### src/rtl/sensor_pkg.sv
`default_nettype none
// ============================================================================
// Module   : sensor_pkg
// Purpose  : Shared definitions for the level-sensor conditioning path and the
//            downstream pump sequencer: plausibility FSM states, the
//            physically impossible sensor pattern and default timing values.
// Ports    : none (package)
// Revision : 1.0 - initial release
// ============================================================================
package sensor_pkg;

    localparam int STATE_W = 2;

    // Plausibility FSM states. Encoding 3 is unused and decodes to VALID.
    typedef enum logic [STATE_W-1:0] {
        ST_VALID   = 2'd0,
        ST_SUSPECT = 2'd1,
        ST_FAULT   = 2'd2
    } state_t;

    // Upper sensor wet while lower sensor dry cannot happen physically.
    localparam logic [1:0] IMPOSSIBLE = 2'b10;

    localparam int DEFAULT_DEBOUNCE_CYCLES = 4;
    localparam int DEFAULT_FAULT_CYCLES    = 8;

endpackage
`default_nettype wire

### src/rtl/debounce_bit.sv
`default_nettype none
// ============================================================================
// Module   : debounce_bit
// Purpose  : Two-flop synchroniser followed by a run-length debouncer for one
//            sensor line. The stable value flips only after the synchronised
//            value has differed from it on DEBOUNCE_CYCLES consecutive edges.
// Ports    : clock  - system clock, rising edge
//            reset  - asynchronous active-low reset
//            raw    - unsynchronised sensor line
//            stable - debounced value
// Revision : 1.0 - initial release
// ============================================================================
module debounce_bit #(
    parameter int DEBOUNCE_CYCLES = 4
) (
    input  logic clock,
    input  logic reset,
    input  logic raw,
    output logic stable
);

    localparam int CNT_W = $clog2(DEBOUNCE_CYCLES + 1);
    // Counter value on the edge before the flip; the flip edge itself is the
    // DEBOUNCE_CYCLES-th differing edge, so the counter never exceeds this.
    localparam logic [CNT_W-1:0] CNT_LAST = CNT_W'(DEBOUNCE_CYCLES - 1);

    logic             r_sync1;
    logic             r_sync2;
    logic             r_stable;
    logic [CNT_W-1:0] r_cnt;

    always_ff @(posedge clock or negedge reset) begin
        if (!reset) begin
            r_sync1  <= 1'b0;
            r_sync2  <= 1'b0;
            r_stable <= 1'b0;
            r_cnt    <= '0;
        end else begin
            r_sync1 <= raw;
            r_sync2 <= r_sync1;
            if (r_sync2 == r_stable) begin
                r_cnt <= '0;
            end else if (r_cnt == CNT_LAST) begin
                r_stable <= r_sync2;
                r_cnt    <= '0;
            end else begin
                r_cnt <= r_cnt + 1'b1;
            end
        end
    end

    assign stable = r_stable;

endmodule
`default_nettype wire

### src/rtl/sensor_conditioner.sv
`default_nettype none
// ============================================================================
// Module   : sensor_conditioner
// Purpose  : Synchronises and debounces the two raw level-sensor lines, then
//            screens the pair for plausibility before handing a clean bus to
//            the pump sequencer. A persistent 2'b10 pattern raises a sticky
//            fault that only fault_clear (with a plausible pair) releases.
// Ports    : clock       - system clock, rising edge
//            reset       - asynchronous active-low reset
//            raw_sensors - raw lines, bit1 = upper S, bit0 = lower I
//            fault_clear - level request to leave the fault state
//            sensors     - conditioned sensor pair
//            changed     - one-cycle pulse when sensors takes a new value
//            fault       - sticky implausibility flag
//            state       - plausibility FSM state (debug)
// Revision : 1.0 - initial release
// ============================================================================
module sensor_conditioner
    import sensor_pkg::*;
#(
    parameter int DEBOUNCE_CYCLES = DEFAULT_DEBOUNCE_CYCLES,
    parameter int FAULT_CYCLES    = DEFAULT_FAULT_CYCLES
) (
    input  logic               clock,
    input  logic               reset,
    input  logic [1:0]         raw_sensors,
    input  logic               fault_clear,
    output logic [1:0]         sensors,
    output logic               changed,
    output logic               fault,
    output logic [STATE_W-1:0] state
);

    localparam int              FCNT_W   = $clog2(FAULT_CYCLES + 1);
    localparam logic [FCNT_W-1:0] FCNT_MAX = FCNT_W'(FAULT_CYCLES);
    // With a one-cycle threshold the first implausible sample already faults.
    localparam logic            FAULT_ON_FIRST = (FAULT_CYCLES == 1);

    logic [1:0] w_pair;

    generate
        for (genvar i = 0; i < 2; i++) begin : g_bit
            debounce_bit #(
                .DEBOUNCE_CYCLES(DEBOUNCE_CYCLES)
            ) u_debounce (
                .clock (clock),
                .reset (reset),
                .raw   (raw_sensors[i]),
                .stable(w_pair[i])
            );
        end
    endgenerate

    state_t             r_state,   w_state_nxt;
    logic [FCNT_W-1:0]  r_fcnt,    w_fcnt_nxt;
    logic [1:0]         r_sensors, w_sensors_nxt;
    logic               r_changed, w_changed_nxt;
    logic               r_fault,   w_fault_nxt;
    logic               w_plausible;
    logic [FCNT_W-1:0]  w_fcnt_inc;

    always_ff @(posedge clock or negedge reset) begin
        if (!reset) begin
            r_state   <= ST_VALID;
            r_fcnt    <= '0;
            r_sensors <= 2'b00;
            r_changed <= 1'b0;
            r_fault   <= 1'b0;
        end else begin
            r_state   <= w_state_nxt;
            r_fcnt    <= w_fcnt_nxt;
            r_sensors <= w_sensors_nxt;
            r_changed <= w_changed_nxt;
            r_fault   <= w_fault_nxt;
        end
    end

    assign w_plausible = (w_pair != IMPOSSIBLE);
    // Only used in SUSPECT, where r_fcnt < FAULT_CYCLES, so it cannot wrap.
    assign w_fcnt_inc  = r_fcnt + 1'b1;

    always_comb begin
        w_state_nxt   = r_state;
        w_fcnt_nxt    = r_fcnt;
        w_sensors_nxt = r_sensors;
        w_changed_nxt = 1'b0;
        w_fault_nxt   = r_fault;

        case (r_state)
            ST_SUSPECT: begin
                if (w_plausible) begin
                    w_state_nxt   = ST_VALID;
                    w_fcnt_nxt    = '0;
                    w_sensors_nxt = w_pair;
                    w_changed_nxt = (w_pair != r_sensors);
                end else begin
                    w_fcnt_nxt = w_fcnt_inc;
                    if (w_fcnt_inc == FCNT_MAX) begin
                        w_state_nxt = ST_FAULT;
                        w_fault_nxt = 1'b1;
                    end
                end
            end
            ST_FAULT: begin
                if (fault_clear && w_plausible) begin
                    w_state_nxt   = ST_VALID;
                    w_fcnt_nxt    = '0;
                    w_fault_nxt   = 1'b0;
                    w_sensors_nxt = w_pair;
                    w_changed_nxt = (w_pair != r_sensors);
                end
            end
            default: begin
                // VALID, and the unused encoding which behaves as VALID.
                if (w_plausible) begin
                    w_state_nxt   = ST_VALID;
                    w_fcnt_nxt    = '0;
                    w_sensors_nxt = w_pair;
                    w_changed_nxt = (w_pair != r_sensors);
                end else begin
                    w_fcnt_nxt  = FCNT_W'(1);
                    w_state_nxt = FAULT_ON_FIRST ? ST_FAULT : ST_SUSPECT;
                    w_fault_nxt = FAULT_ON_FIRST;
                end
            end
        endcase
    end

    assign sensors = r_sensors;
    assign changed = r_changed;
    assign fault   = r_fault;
    assign state   = r_state;

endmodule
`default_nettype wire

### config.mk
export PLATFORM = asap7
export DESIGN_NAME = sensor_conditioner
export DESIGN_NICKNAME = d
export VERILOG_FILES = /design/src/rtl/sensor_pkg.sv /design/src/rtl/debounce_bit.sv /design/src/rtl/sensor_conditioner.sv
export SDC_FILE = /design/constraint.sdc
export NUM_CORES = 1
export LEC_CHECK = 0
export ABC_AREA = 1
export BUFFER_PORTS_ARGS = -buffer_cell BUFx2_ASAP7_75t_R
export CAP_MARGIN = 40
export CORE_ASPECT_RATIO = 1.2
export CORE_UTILIZATION = 62
export CORNER = TC
export CTS_BUF_LIST = BUFx16f_ASAP7_75t_R
export DETAILED_ROUTE_END_ITERATION = 10
export GPL_ROUTABILITY_DRIVEN = 0
export PLACE_DENSITY = 0.9
export SLEW_MARGIN = 20
export SYNTH_ARGS = -nofsm -noshare
export SYNTH_HDL_FRONTEND = slang
export SYNTH_SLANG_ARGS = --single-unit
### constraint.sdc
# times in ps, capacitances in fF
create_clock -name clock -period 730 [get_ports clock]
set_clock_uncertainty 15 [all_clocks]
set_input_delay 146 -clock clock [delete_from_list [all_inputs] [get_ports clock]]
set_output_delay 146 -clock clock [all_outputs]
set_load 5 [all_outputs]
==> parameters.txt, run 1 <==
Parameter                              Value

Synthesis
  Synthesized instance count ... 95
  Cell types occupying the most area after synthesis ... DFFASRHQNx1_ASAP7_75t_R (55%), NOR2x1_ASAP7_75t_R (5.8%), NAND2x2_ASAP7_75t_R (3.9%)
  Netlist area before placement ... ~15 um2
  Dominant cell type by area after synthesis ... DFFASRHQNx1_ASAP7_75t_R
  Sequential cell area fraction in the yosys report ... 0.5527
  Leading register cell type out of synthesis ... DFFASRHQNx1_ASAP7_75t_R
  Share of synthesized registers carrying an async set or reset ... 1.000
  Number of flip-flops and latches in the synthesized netlist ... 22
  Share of the synthesized area in the top cell type ... 0.5527
  Unique masters post-synth ... 21
  Yosys Warn Count ... 1
  Avg Inst Size Synth ... approximately 0.16 um2

Clock tree
  Clock sinks ... 22
  Resized cells post-CTS ... 0
  Root buffer cell ... BUFx16f_ASAP7_75t_R
  Skew-Pair Late Insertion Delay ... between 30 and 40 ps
  Number of buffers created by CTS ... 3
  CTS Hold Bufs ... 0
  H-tree Lvls ... 1
  CTS tree ... built
  Maximum clock insertion buffer count ... 2
  Number of buffers inserted to repair setup after CTS ... 0
  Clock input transition at the sequential cells of the worst setup and hold paths ... between 10 and 15 ps

STA
  Fin. Hold Viols ... 0
  Setup TNS Final ... 0 ps
  Fin crit period ... about 320 ps
  Unrepaired setup endpoints after global routing ... no
  Number of pins with negative max-slew slack in the final report ... 0
  Least-Margin Pin Slew ... between 90 and 100 ps
  Tightest slew margin relative to the limit ... 0.7083
  Achievable frequency ... 3.098 GHz
  Fin crit share ... 0.4422
  Number of setup violations in the final report ... 0

Critical path
  Required time of the critical path ... ~570 ps
  Category of the worst setup path launch point ... flop
  Critical path's top delay family ... flip-flops
  Critical path, cell by cell ... INVx2, BUFx2
  Arrival time of data at the critical path endpoint ... roughly 160 ps
  Worst Setup Path Type ... flop to primary output
  Worst path max stage delay ... 78 ps
  CP max stage cell ... DFFASRHQNx1_ASAP7_75t_R
  CP max FO ... 4
  Buffers & Inverters on Critical Path ... 2
  Worst setup EP type ... primary output

Global routing
  Sum of overflow across all layers after global routing ... 0
  Number of global-route vias before repair ... approximately 900
  Pin count of the biggest net entering global routing ... 23
  GRT Overall Usage ... 0.06022
  Global-route wire length before repair ... between 300 and 400 um

Run status
  Result of the run ... complete, no violations

Place
  Number of port buffers ... 10
  Dpl hpwl ... between 150 and 200 um

Power and ir drop
  Portion of total power attributed to combinational logic ... 0.344
  Switching portion of total power ... 0.3566
  VDD IR max ... about 3.7 mV
  Clock network power share ... 0.297
  Static leakage ... 12.41 nW
  Sequential cell fraction of total power ... 0.359
  Net switching power ... slightly above 50 uW
  Final total power ... ~140 uW
  Power density over cell area ... 7544 nW/um2
  Internal power ... approximately 92 uW

Die
  Row cnt ... 19
  Core Area ... between 20 and 25 um2
  Boundary Pins ... 11
  Die width ... ~6.5 um
  Starting density of the core ... 0.6643
  Die Footprint ... 48.15 um2
  DIE HEIGHT ... 7.404 um

Drt
  Via-to-Cell Ratio ... ~5.2
  First-iteration detailed-routing DRC count ... 4
  Final antenna-violating net count ... 0
  Final wirelength ... 211 um
  Overall via count from detail_route ... ~880
  Routed wire length per instance ... roughly 1.3 um
  DR pass1 iterations ... 2
  DRC violation count after routing ... 0

Cells and area
  Synth-to-Final Area Change ... 25.12%
  Share of post-route cells with drive strength above 1 ... 0.2846
  Total Nets Final ... 136
  Antenna cells ... 0
  Commonest cells after routing, fill and taps aside ... DFFASRHQNx1_ASAP7_75t_R (22), TIEHIx1_ASAP7_75t_R (22), INVx1_ASAP7_75t_R (13)

Min path
  Worst Hold Class ... flop to flop

Flow run
  Number of max-capacitance violations reported ... 0
[worst register-to-register path, stage delays in order (launching register included)]
cell and delay [ps]:
DFFASRHQNx1_ASAP7_75t_R 78, INVx4_ASAP7_75t_R 19, NAND2x2_ASAP7_75t_R 17, AOI21x1_ASAP7_75t_R 39
INVx4_ASAP7_75t_R 22, NAND2x2_ASAP7_75t_R 23, INVx2_ASAP7_75t_R 10, OAI21x1_ASAP7_75t_R 12
[Yosys cell counts, types with 4 or more instances]
cell                      n
AND3x1_ASAP7_75t_R        4
AO21x1_ASAP7_75t_R        5
AOI21x1_ASAP7_75t_R       4
DFFASRHQNx1_ASAP7_75t_R  22
INVx1_ASAP7_75t_R        13
NAND2x1_ASAP7_75t_R       6
NAND2x2_ASAP7_75t_R       4
NOR2x1_ASAP7_75t_R       10
OAI21x1_ASAP7_75t_R       4
[flip-flops by register name (all words and copies together), names as in the netlist]
name	flops
g_bit.u_debounce.r_cnt	6
r_fcnt	4
g_bit.u_debounce.r_sync1	2
g_bit.u_debounce.r_sync2	2
g_bit.u_debounce.stable	2
sensors	2
state	2
changed	1
fault	1
[power by group through the flow]
| stage | sequential [mW] | combinational, mW | clock (mW) |
|---|---|---|---|
| 2_1_floorplan | 0.0503 | 0.0415 | 0 |
| 3_3_place_gp | 0.0514 | 0.0476 | 0 |
| 3_5_place_dp | 0.0517 | 0.0490 | 0 |
| 4_1_cts | 0.0512 | 0.0492 | 0.0425 |
| 5_1_grt | 0.0518 | 0.0509 | 0.0437 |
| 6_report | 0.0512 | 0.0490 | 0.0423 |
[routing by layer]
layer | vias up | routed length (um) | GRT usage
M7 | - | 0 | 0
M6 | 0 | 0 | 0
M5 | 0 | 5 | 0.01772
M4 | 8 | 15 | 0.02285
M3 | 37 | 122 | 0.1425
M2 | 493 | 67 | 0.1090
M1 | 337 | - | -
[path summary, 6_finish.rpt]
path / start / end / slack [ps] / cells after the start
worst max-delay path: state[0]$_DFFE_PN0P_ / state[0] / 407 / 2
worst min-delay path: g_bit[1].u_debounce.r_sync1$_DFF_PN0_ / g_bit[1].u_debounce.r_sync2$_DFF_PN0_ / 34 / 1
worst max register to register: g_bit[1].u_debounce.stable$_DFFE_PN0P_ / sensors[0]$_DFFE_PN0P_ / 475 / 7
worst min register to register: g_bit[1].u_debounce.r_sync1$_DFF_PN0_ / g_bit[1].u_debounce.r_sync2$_DFF_PN0_ / 34 / 1
max in group asynchronous: reset / r_fcnt[2]$_DFFE_PN0P_ / 571 / 1
min in group asynchronous: reset / fault$_DFFE_PN0P_ / 106 / 1
[kinds of logic after synthesis]
kind of cell / Yosys count / synth area share
AND/OR/NAND/NOR: 32 / 0.2077
flip-flops: 22 / 0.5527
buffers and inverters: 18 / 0.06280
AO/OA/AOI/OAI: 17 / 0.1208
XOR/XNOR: 5 / 0.05314
other: 1 / 0.002899
[stage by stage]
step / util / instances / cell area [um2] / setup slack (ps) / hold slack (ps)
4_1_cts: 0.8312 / 168 / 18.88 / 406.8 / 33.17
3_5_place_dp: 0.7856 / 164 / 17.85 / 426.8 / 33.74
3_3_place_gp: 0.7856 / 164 / 17.85 / 429.5 / 31.96
6_report: 0.8312 / 168 / 18.88 / 407.2 / 33.67
2_1_floorplan: - / 116 / 16.01 / 452.0 / 31.63
5_1_grt: 0.8312 / 168 / 18.88 / 403.0 / 34.57
[layout make-up]
type,count,area (um2)
clock buffers,3,0.9623
tie cells,22,0.9623
inverters,18,0.9477
well taps,38,1.108
repair buffers,10,0.7290
flip-flops and latches,22,8.340
fillers,98,3.835
clock inverters,1,0.07290
multi-input cells,54,5.759
Power figures use the tool's default switching activity.
==> run 2: changes to the inputs <==
Settings changed: ABC_AREA 1 to 0, CORE_UTILIZATION 62 to 52, PLACE_DENSITY 0.9 to 0.82.
Clock period 730 ps to 280 ps, I/O delays scaled along.
==> run 2 against run 1 <==
  * Combinational power grew to 2.9 times the previous value
  * First-iteration DRC count rose to 7.0 times the previous value
  * Critical path type unchanged
  * Synthesized area is 2.0% higher
==> parameters.txt, run 2 <==
Parameter                              Value

Cells and area
  Flip-flop count of the largest register, all copies and words added ... 6 (unchanged)
  Synth-to-Final Area Change ... 25.00% (about the same)
  Layout Cells excl Fill ... 172 (+2.4%)
  Share of post-route cells with drive strength above 1 ... 0.3308 (+0.04615)
  Antenna cells ... 0 (unchanged)
  Commonest cells after routing, fill and taps aside ... DFFASRHQNx1_ASAP7_75t_R (22), TIEHIx1_ASAP7_75t_R (22), INVx1_ASAP7_75t_R (14)
  Total Nets Final ... 136 (unchanged)
  Top reg by flops ... g_bit.u_debounce.r_cnt
  Biggest registers after layout ... g_bit.u_debounce.r_cnt x6, r_fcnt x4

Critical path
  Critical path, cell by cell ... INVx2, BUFx2
  Required time of the critical path ... 209 ps (-360 ps)
  Worst flop-to-flop path startpoint ... g_bit[1].u_debounce.stable$_DFFE_PN0P_
  Worst Setup Path Type ... flop to primary output
  CP max stage cell ... DFFASRHQNx1_ASAP7_75t_R
  R2R setup slack ... 48 ps (-426 ps)
  Worst path max stage delay ... 79 ps (about the same)
  CP max FO ... 6 (+2)
  Category of the worst setup path launch point ... flop
  Worst setup EP type ... primary output
  Worst reg2reg path endpoint ... state[1]$_DFFE_PN0P_
  Logic depth of the worst register-to-register path ... 4 (-3)
  Arrival time of data at the critical path endpoint ... 174 ps (+12 ps)

Clock tree
  Clock sinks ... 22 (unchanged)
  Maximum clock insertion buffer count ... 2 (unchanged)
  H-tree Lvls ... 1 (unchanged)
  Skew-Pair Late Insertion Delay ... 37 ps (about the same)
  CTS tree ... built
  Root buffer cell ... BUFx16f_ASAP7_75t_R
  Clock input transition at the sequential cells of the worst setup and hold paths ... 10 ps (-2 ps)
  Number of buffers created by CTS ... 3 (unchanged)
  Number of buffers inserted to repair setup after CTS ... 0 (unchanged)
  Resized cells post-CTS ... 0 (unchanged)
  CTS Hold Bufs ... 0 (unchanged)

Drt
  Final wirelength ... 219 um (+3.8%)
  Via-to-Cell Ratio ... 5.343 (+2.6%)
  DR pass1 iterations ... 2 (unchanged)
  Final antenna-violating net count ... 0 (unchanged)
  First-iteration detailed-routing DRC count ... 28 (+24)
  Overall via count from detail_route ... 919 (+5.0%)
  DRC violation count after routing ... 0 (unchanged)
  Routed wire length per instance ... 1.273 um (+1.4%)

Global routing
  Sum of overflow across all layers after global routing ... 0 (unchanged)
  Global-route wire length before repair ... 376 um (+4.2%)
  Pin count of the biggest net entering global routing ... 23 (unchanged)
  GRT Overall Usage ... 0.05453 (-0.005688)
  Number of global-route vias before repair ... 875 (-1.8%)

Synthesis
  Complex-gate fraction of the synthesized area ... 0.1667 (+0.04589)
  Most instantiated library cell after synthesis ... DFFASRHQNx1_ASAP7_75t_R
  Cell types occupying the most area after synthesis ... DFFASRHQNx1_ASAP7_75t_R (54%), XOR2x2_ASAP7_75t_R (6.3%), INVx1_ASAP7_75t_R (4.0%)
  Unique masters post-synth ... 27 (+29%)
  Avg Inst Size Synth ... 0.1621 um2 (+2.0%)
  Simple-gate portion of the synthesized area ... 0.1544 (-0.05337)
  Dominant cell type by area after synthesis ... DFFASRHQNx1_ASAP7_75t_R
  Share of synthesized registers carrying an async set or reset ... 1.000 (unchanged)
  Yosys Warn Count ... 1 (unchanged)
  Commonest cells in the netlist ... DFFASRHQNx1_ASAP7_75t_R (22), INVx1_ASAP7_75t_R (14), AND2x2_ASAP7_75t_R (6), XOR2x2_ASAP7_75t_R (6)
  Number of flip-flops and latches in the synthesized netlist ... 22 (unchanged)
  Leading register cell type out of synthesis ... DFFASRHQNx1_ASAP7_75t_R
  Adder and majority cell fraction of the synthesized area ... 0 (unchanged)
  Netlist area before placement ... 15.40 um2 (+2.0%)
  Dominant combinational cell family by area after synthesis ... compound AO/OA/AOI/OAI gates
  Sequential cell area fraction in the yosys report ... 0.5417 (-0.01099)
  Share of the synthesized area in the top cell type ... 0.5417 (-0.01099)
  Synthesized instance count ... 95 (unchanged)
  XOR/XNOR Fraction of Synth Area ... 0.07292 (+0.01978)

Die
  Row cnt ... 21 (+2)
  Starting density of the core ... 0.5526 (-0.1117)
  Die width ... 6.967 um (+7.1%)
  Boundary Pins ... 11 (unchanged)
  DIE HEIGHT ... 7.960 um (+7.5%)
  Core Area ... 27.86 um2 (+23%)
  Die Footprint ... 55.46 um2 (+15%)

STA
  Tightest slew margin relative to the limit ... 0.7203 (+0.01197)
  Setup TNS Final ... 0 ps (unchanged)
  Number of setup violations in the final report ... 0 (unchanged)
  Final hold slack ... 7.100 ps (-26.57 ps)
  Least-Margin Pin Slew ... 89.50 ps (-3.829 ps)
  Fin crit period ... about 250 ps
  Fin. Hold Viols ... 0 (unchanged)
  Achievable frequency ... around 4.1 GHz
  Unrepaired setup endpoints after global routing ... no
  Fin crit share ... 0.8756
  Number of pins with negative max-slew slack in the final report ... 0 (unchanged)

Power and ir drop
  VDD IR max ... 10.46 mV (+180%)
  Static leakage ... 12.71 nW (+2.5%)
  Power density over cell area ... 20220 nW/um2 (+170%)

Place
  Number of port buffers ... 10 (unchanged)
  Dpl hpwl ... 171.7 um (+1.9%)
  Number of cells after detailed placement ... 168 (+2.4%)

Min path
  Hold Path End ... g_bit[0].u_debounce.r_sync1$_DFF_PN0_
  Worst Hold Class ... input pin to flop
  Hold wc startpoint ... raw_sensors[0]
  Hold Path Stages ... 1 (unchanged)

Run status
  Result of the run ... complete, no violations

Flow run
  Number of max-capacitance violations reported ... 0 (unchanged)
==> run 2: kinds of logic (layout without fill, tap and decap cells) <==
group / after synthesis / count (layout)
xor+xnor: 7 / 7
simple gates: 25 / 25
flops: 22 / 22
other cells: 1 / 22
compound gates: 22 / 22
buf+inv: 18 / 32
==> run 2: worst max path at each step <==
| stage | end | slack [ps] | from |
|---|---|---|---|
| floorplan | r_fcnt[0]$_DFFE_PN0P_ | 49 | state[1]$_DFFE_PN0P_ |
| detailed placement | r_fcnt[3]$_DFFE_PN0P_ | 45 | g_bit[1].u_debounce.stable$_DFFE_PN0P_ |
| CTS | state[0] | 34 | state[0]$_DFFE_PN0P_ |
| global placement | r_fcnt[3]$_DFFE_PN0P_ | 47 | g_bit[1].u_debounce.stable$_DFFE_PN0P_ |
| global route | state[1] | 31 | state[1]$_DFFE_PN0P_ |
| finish | state[0] | 35 | state[0]$_DFFE_PN0P_ |
==> run 2: worst max-delay path: cells and delay by family, from the launching register on <==
| kind | cells | cell delay (ps) |
|---|---|---|
| DFF | 1 | 79 |
| buffers and inverters | 2 | 58 |
==> run 2: layout make-up <==
cell class	count	area, um2
clock buffer	3	0.9623
clock inverter	1	0.05832
fill	157	8.617
inverter	16	0.7290
multi-input combinational	54	6.065
sequential	22	8.340
tap	42	1.225
tie	22	0.9623
timing repair buffer	12	0.9040
==> run 2: per-layer routing <==
metal	part of all wire	vias up	wire [um]	global-route usage
M5	0.041	0	9	0.02713
M7	0	-	0	0
M1	-	358	-	-
M6	0	0	0	0
M2	0.32	500	71	0.1055
M3	0.52	51	114	0.1179
M4	0.10	10	22	0.01628
==> run 2: per-stage QoR <==
step	instance area, um2	util	total power [mW]	setup slack (ps)
floorplan	16.32	-	0.2613	49.08
global placement	18.23	0.6541	0.2786	46.94
detailed placement	18.23	0.6541	0.2822	44.99
CTS	19.25	0.6907	0.3915	34.11
global route	19.25	0.6907	0.4013	30.83
finish	19.25	0.6907	0.3892	34.82
==> run 2: report_power, final <==
group	switching (mW)	leakage [nW]	internal (mW)
logic	0.0683	7.52	0.0734
clock network	0.0336	1.59	0.0751
registers	0.0298	3.61	0.109
==> run 3: changes to the inputs <==
Settings changed: ABC_AREA 0 to 1, CTS_CLUSTER_SIZE set to 40.
==> run 3 against run 2 <==
  * Core utilization grew 0.19 points
  * Sequential cell count is the same
  * Die area shrank 1.5%
  * Non-clock buffer count shrank 1
  * Worst hold slack lost 0.19 ps
  * Critical path depth grew 5
  * Critical endpoint is now sensors[0]$_DFFE_PN0P_
==> parameters.txt, run 3 (same netlist as run 1, synthesis figures left out) <==
Parameter                              Value

Die
  Die Footprint ... 54.64 um2 (-1.5%)
  Boundary Pins ... 11 (unchanged)
  Core Area ... 27.56 um2 (-1.1%)
  Starting density of the core ... 0.5476 (-0.004968)
  Row cnt ... 21 (unchanged)
  DIE HEIGHT ... 7.900 um (-0.75%)
  Die width ... 6.917 um (-0.72%)

Critical path
  Worst Setup Path Type ... flop to flop
  Category of the worst setup path launch point ... flop
  Worst reg2reg path endpoint ... sensors[0]$_DFFE_PN0P_
  Worst setup EP type ... flop
  Arrival time of data at the critical path endpoint ... 253 ps (+79 ps)
  CP max stage cell ... DFFASRHQNx1_ASAP7_75t_R
  Critical path's top delay family ... flip-flops
  Critical path, cell by cell ... INVx4, NAND2x2, AOI21x1, INVx4, NAND2x2, INVx2, OAI21x1
  Buffers & Inverters on Critical Path ... 3 (+1)
  R2R setup slack ... 28 ps (-20 ps)
  Logic depth of the worst register-to-register path ... 7 (+3)
  Required time of the critical path ... 281 ps (+72 ps)
  CP max FO ... 6 (unchanged)
  Worst path max stage delay ... 77 ps (-2 ps)
  Worst flop-to-flop path startpoint ... g_bit[1].u_debounce.stable$_DFFE_PN0P_

STA
  Tightest slew margin relative to the limit ... 0.7031 (-0.01722)
  Fin. Hold Viols ... 0 (unchanged)
  Least-Margin Pin Slew ... 95.01 ps (+5.511 ps)
  Fin crit period ... 251.9 ps (+6.749 ps)
  Unrepaired setup endpoints after global routing ... no
  Final hold slack ... 6.914 ps (-0.1864 ps)
  Number of setup violations in the final report ... 0 (unchanged)
  Achievable frequency ... 3.969 GHz (-2.7%)
  Number of pins with negative max-slew slack in the final report ... 0 (unchanged)
  Setup TNS Final ... 0 ps (unchanged)
  Fin crit share ... 0.8998 (+0.02410)

Drt
  DRC violation count after routing ... 0 (unchanged)
  Via-to-Cell Ratio ... 5.075 (-5.0%)
  First-iteration detailed-routing DRC count ... 7 (-75%)
  Wire length on M2 ... 69 um (-2.8%)
  Routed wire length per instance ... 1.208 um (-5.1%)
  Overall via count from detail_route ... 878 (-4.5%)
  Final wirelength ... 209 um (-4.6%)
  Final antenna-violating net count ... 0 (unchanged)
  M4 routed WL ... 11 um (-50%)
  DR WL M3 ... 121 um (+6.1%)
  DR pass1 iterations ... 2 (unchanged)

Clock tree
  Clock sinks ... 22 (unchanged)
  Number of buffers created by CTS ... 3 (unchanged)
  CTS tree ... built
  Root buffer cell ... BUFx16f_ASAP7_75t_R
  Maximum clock insertion buffer count ... 2 (unchanged)
  H-tree Lvls ... 1 (unchanged)
  Skew-Pair Late Insertion Delay ... 37 ps (about the same)
  Resized cells post-CTS ... 0 (unchanged)
  CTS Hold Bufs ... 0 (unchanged)
  Clock input transition at the sequential cells of the worst setup and hold paths ... 10 ps (about the same)
  Number of buffers inserted to repair setup after CTS ... 0 (unchanged)

Cells and area
  Area occupied by registers ... 8.340 um2 (unchanged)
  Antenna cells ... 0 (unchanged)
  Flip-flop count of the largest register, all copies and words added ... 6 (unchanged)
  Total Nets Final ... 137 (+0.74%)
  Number of fillers in the final layout ... 134 (-15%)
  Biggest registers after layout ... g_bit.u_debounce.r_cnt x6, r_fcnt x4
  Fin area ... 19.09 um2 (-0.83%)
  Synth-to-Final Area Change ... 26.48%
  Commonest cells after routing, fill and taps aside ... DFFASRHQNx1_ASAP7_75t_R (22), TIEHIx1_ASAP7_75t_R (22), INVx1_ASAP7_75t_R (13)
  Top reg by flops ... g_bit.u_debounce.r_cnt
  Share of post-route cells with drive strength above 1 ... 0.2901 (-0.04069)
  Multi-input gate area in the final layout ... 5.759 um2 (-5.0%)

Min path
  Hold wc startpoint ... raw_sensors[0]
  Worst Hold Class ... input pin to flop
  Hold Path End ... g_bit[0].u_debounce.r_sync1$_DFF_PN0_
  Hold Path Stages ... 1 (unchanged)

Power and ir drop
  Sequential cell fraction of total power ... 0.352 (-0.005)
  Static leakage ... 12.53 nW (-1.5%)
  Power density over cell area ... 19530 nW/um2 (-3.4%)
  Clock network power share ... 0.297 (+0.018)
  Switching portion of total power ... 0.3532 (+0.01464)
  VDD IR max ... 10.33 mV (-1.2%)
  Portion of total power attributed to combinational logic ... 0.351 (-0.013)
  Net switching power ... 131.6 uW (about the same)
  Internal power ... 241.0 uW (-6.4%)

Place
  Number of port buffers ... 10 (unchanged)
  Dpl hpwl ... 166.1 um (-3.3%)
  Area after detailed placement ... 18.05 um2 (-0.96%)

Flow run
  Number of max-capacitance violations reported ... 0 (unchanged)

Global routing
  Number of global-route vias before repair ... 850 (-2.9%)
  GRT Overall Usage ... 0.05450 (about the same)
  Global-route wire length before repair ... 370 um (-1.6%)
  Pin count of the biggest net entering global routing ... 23 (unchanged)
  Sum of overflow across all layers after global routing ... 0 (unchanged)

Run status
  Result of the run ... complete, no violations
## run 3: changes by cell type in the layout (fill, tap and decap cells not counted), sizes merged, moves of 2 or more
cell   change
AND2       -3
AO21       +2
INV        +2
NAND2      +6
NOR2       +8
OA211      -4
OR2        +2
OR3        -4
XOR2       -3
## run 3: power by group through the flow
stage	Sequential [mW]	Clock, mW	Combinational (mW)
2_1_floorplan	0.131	0	0.108
3_3_place_gp	0.132	0	0.129
3_5_place_dp	0.133	0	0.131
4_1_cts	0.132	0.111	0.132
5_1_grt	0.133	0.114	0.137
6_report	0.131	0.111	0.131
## run 3: routing by layer
| layer | part of all wire | global-route usage |
|---|---|---|
| M7 | 0 | 0 |
| M6 | 0 | 0 |
| M5 | 0.029 | 0.01773 |
| M4 | 0.053 | 0.01791 |
| M3 | 0.58 | 0.1255 |
| M2 | 0.33 | 0.1035 |
## run 3: how the worst max path moves through the flow
stage,depth (start not counted),end,startpoint,slack (ps)
2_1_floorplan,7,sensors[0]$_DFFE_PN0P_,g_bit[1].u_debounce.stable$_DFFE_PN0P_,37
3_3_place_gp,7,sensors[0]$_DFFE_PN0P_,g_bit[1].u_debounce.stable$_DFFE_PN0P_,32
3_5_place_dp,7,sensors[0]$_DFFE_PN0P_,g_bit[1].u_debounce.stable$_DFFE_PN0P_,25
4_1_cts,7,sensors[0]$_DFFE_PN0P_,g_bit[1].u_debounce.stable$_DFFE_PN0P_,28
5_1_grt,7,sensors[0]$_DFFE_PN0P_,g_bit[1].u_debounce.stable$_DFFE_PN0P_,20
6_report,7,sensors[0]$_DFFE_PN0P_,g_bit[1].u_debounce.stable$_DFFE_PN0P_,28
## run 3: worst register-to-register path, stage by stage (launching register included)
cell                     delay, ps
DFFASRHQNx1_ASAP7_75t_R         77
INVx4_ASAP7_75t_R               19
NAND2x2_ASAP7_75t_R             17
AOI21x1_ASAP7_75t_R             38
INVx4_ASAP7_75t_R               23
NAND2x2_ASAP7_75t_R             23
INVx2_ASAP7_75t_R               10
OAI21x1_ASAP7_75t_R             11
## run 3: metrics by stage
step | cells | power, mW | worst slack, ps | utilization
after floorplan | 116 | 0.2394 | 37.43 | -
after global placement | 169 | 0.2614 | 31.59 | 0.6550
after detailed placement | 169 | 0.2637 | 24.87 | 0.6550
after CTS | 173 | 0.3748 | 28.39 | 0.6926
after global routing | 173 | 0.3846 | 20.25 | 0.6926
final | 173 | 0.3727 | 28.07 | 0.6926
## run 3: layout make-up
class                           count  share of cell area
Clock buffer                        3             0.05042
Clock inverter                      1            0.003820
Inverter                           18             0.04966
Multi-Input combinational cell     54              0.3018
Sequential cell                    22              0.4370
Tap cell                           42             0.06417
Tie cell                           22             0.05042
Timing Repair Buffer               11             0.04278
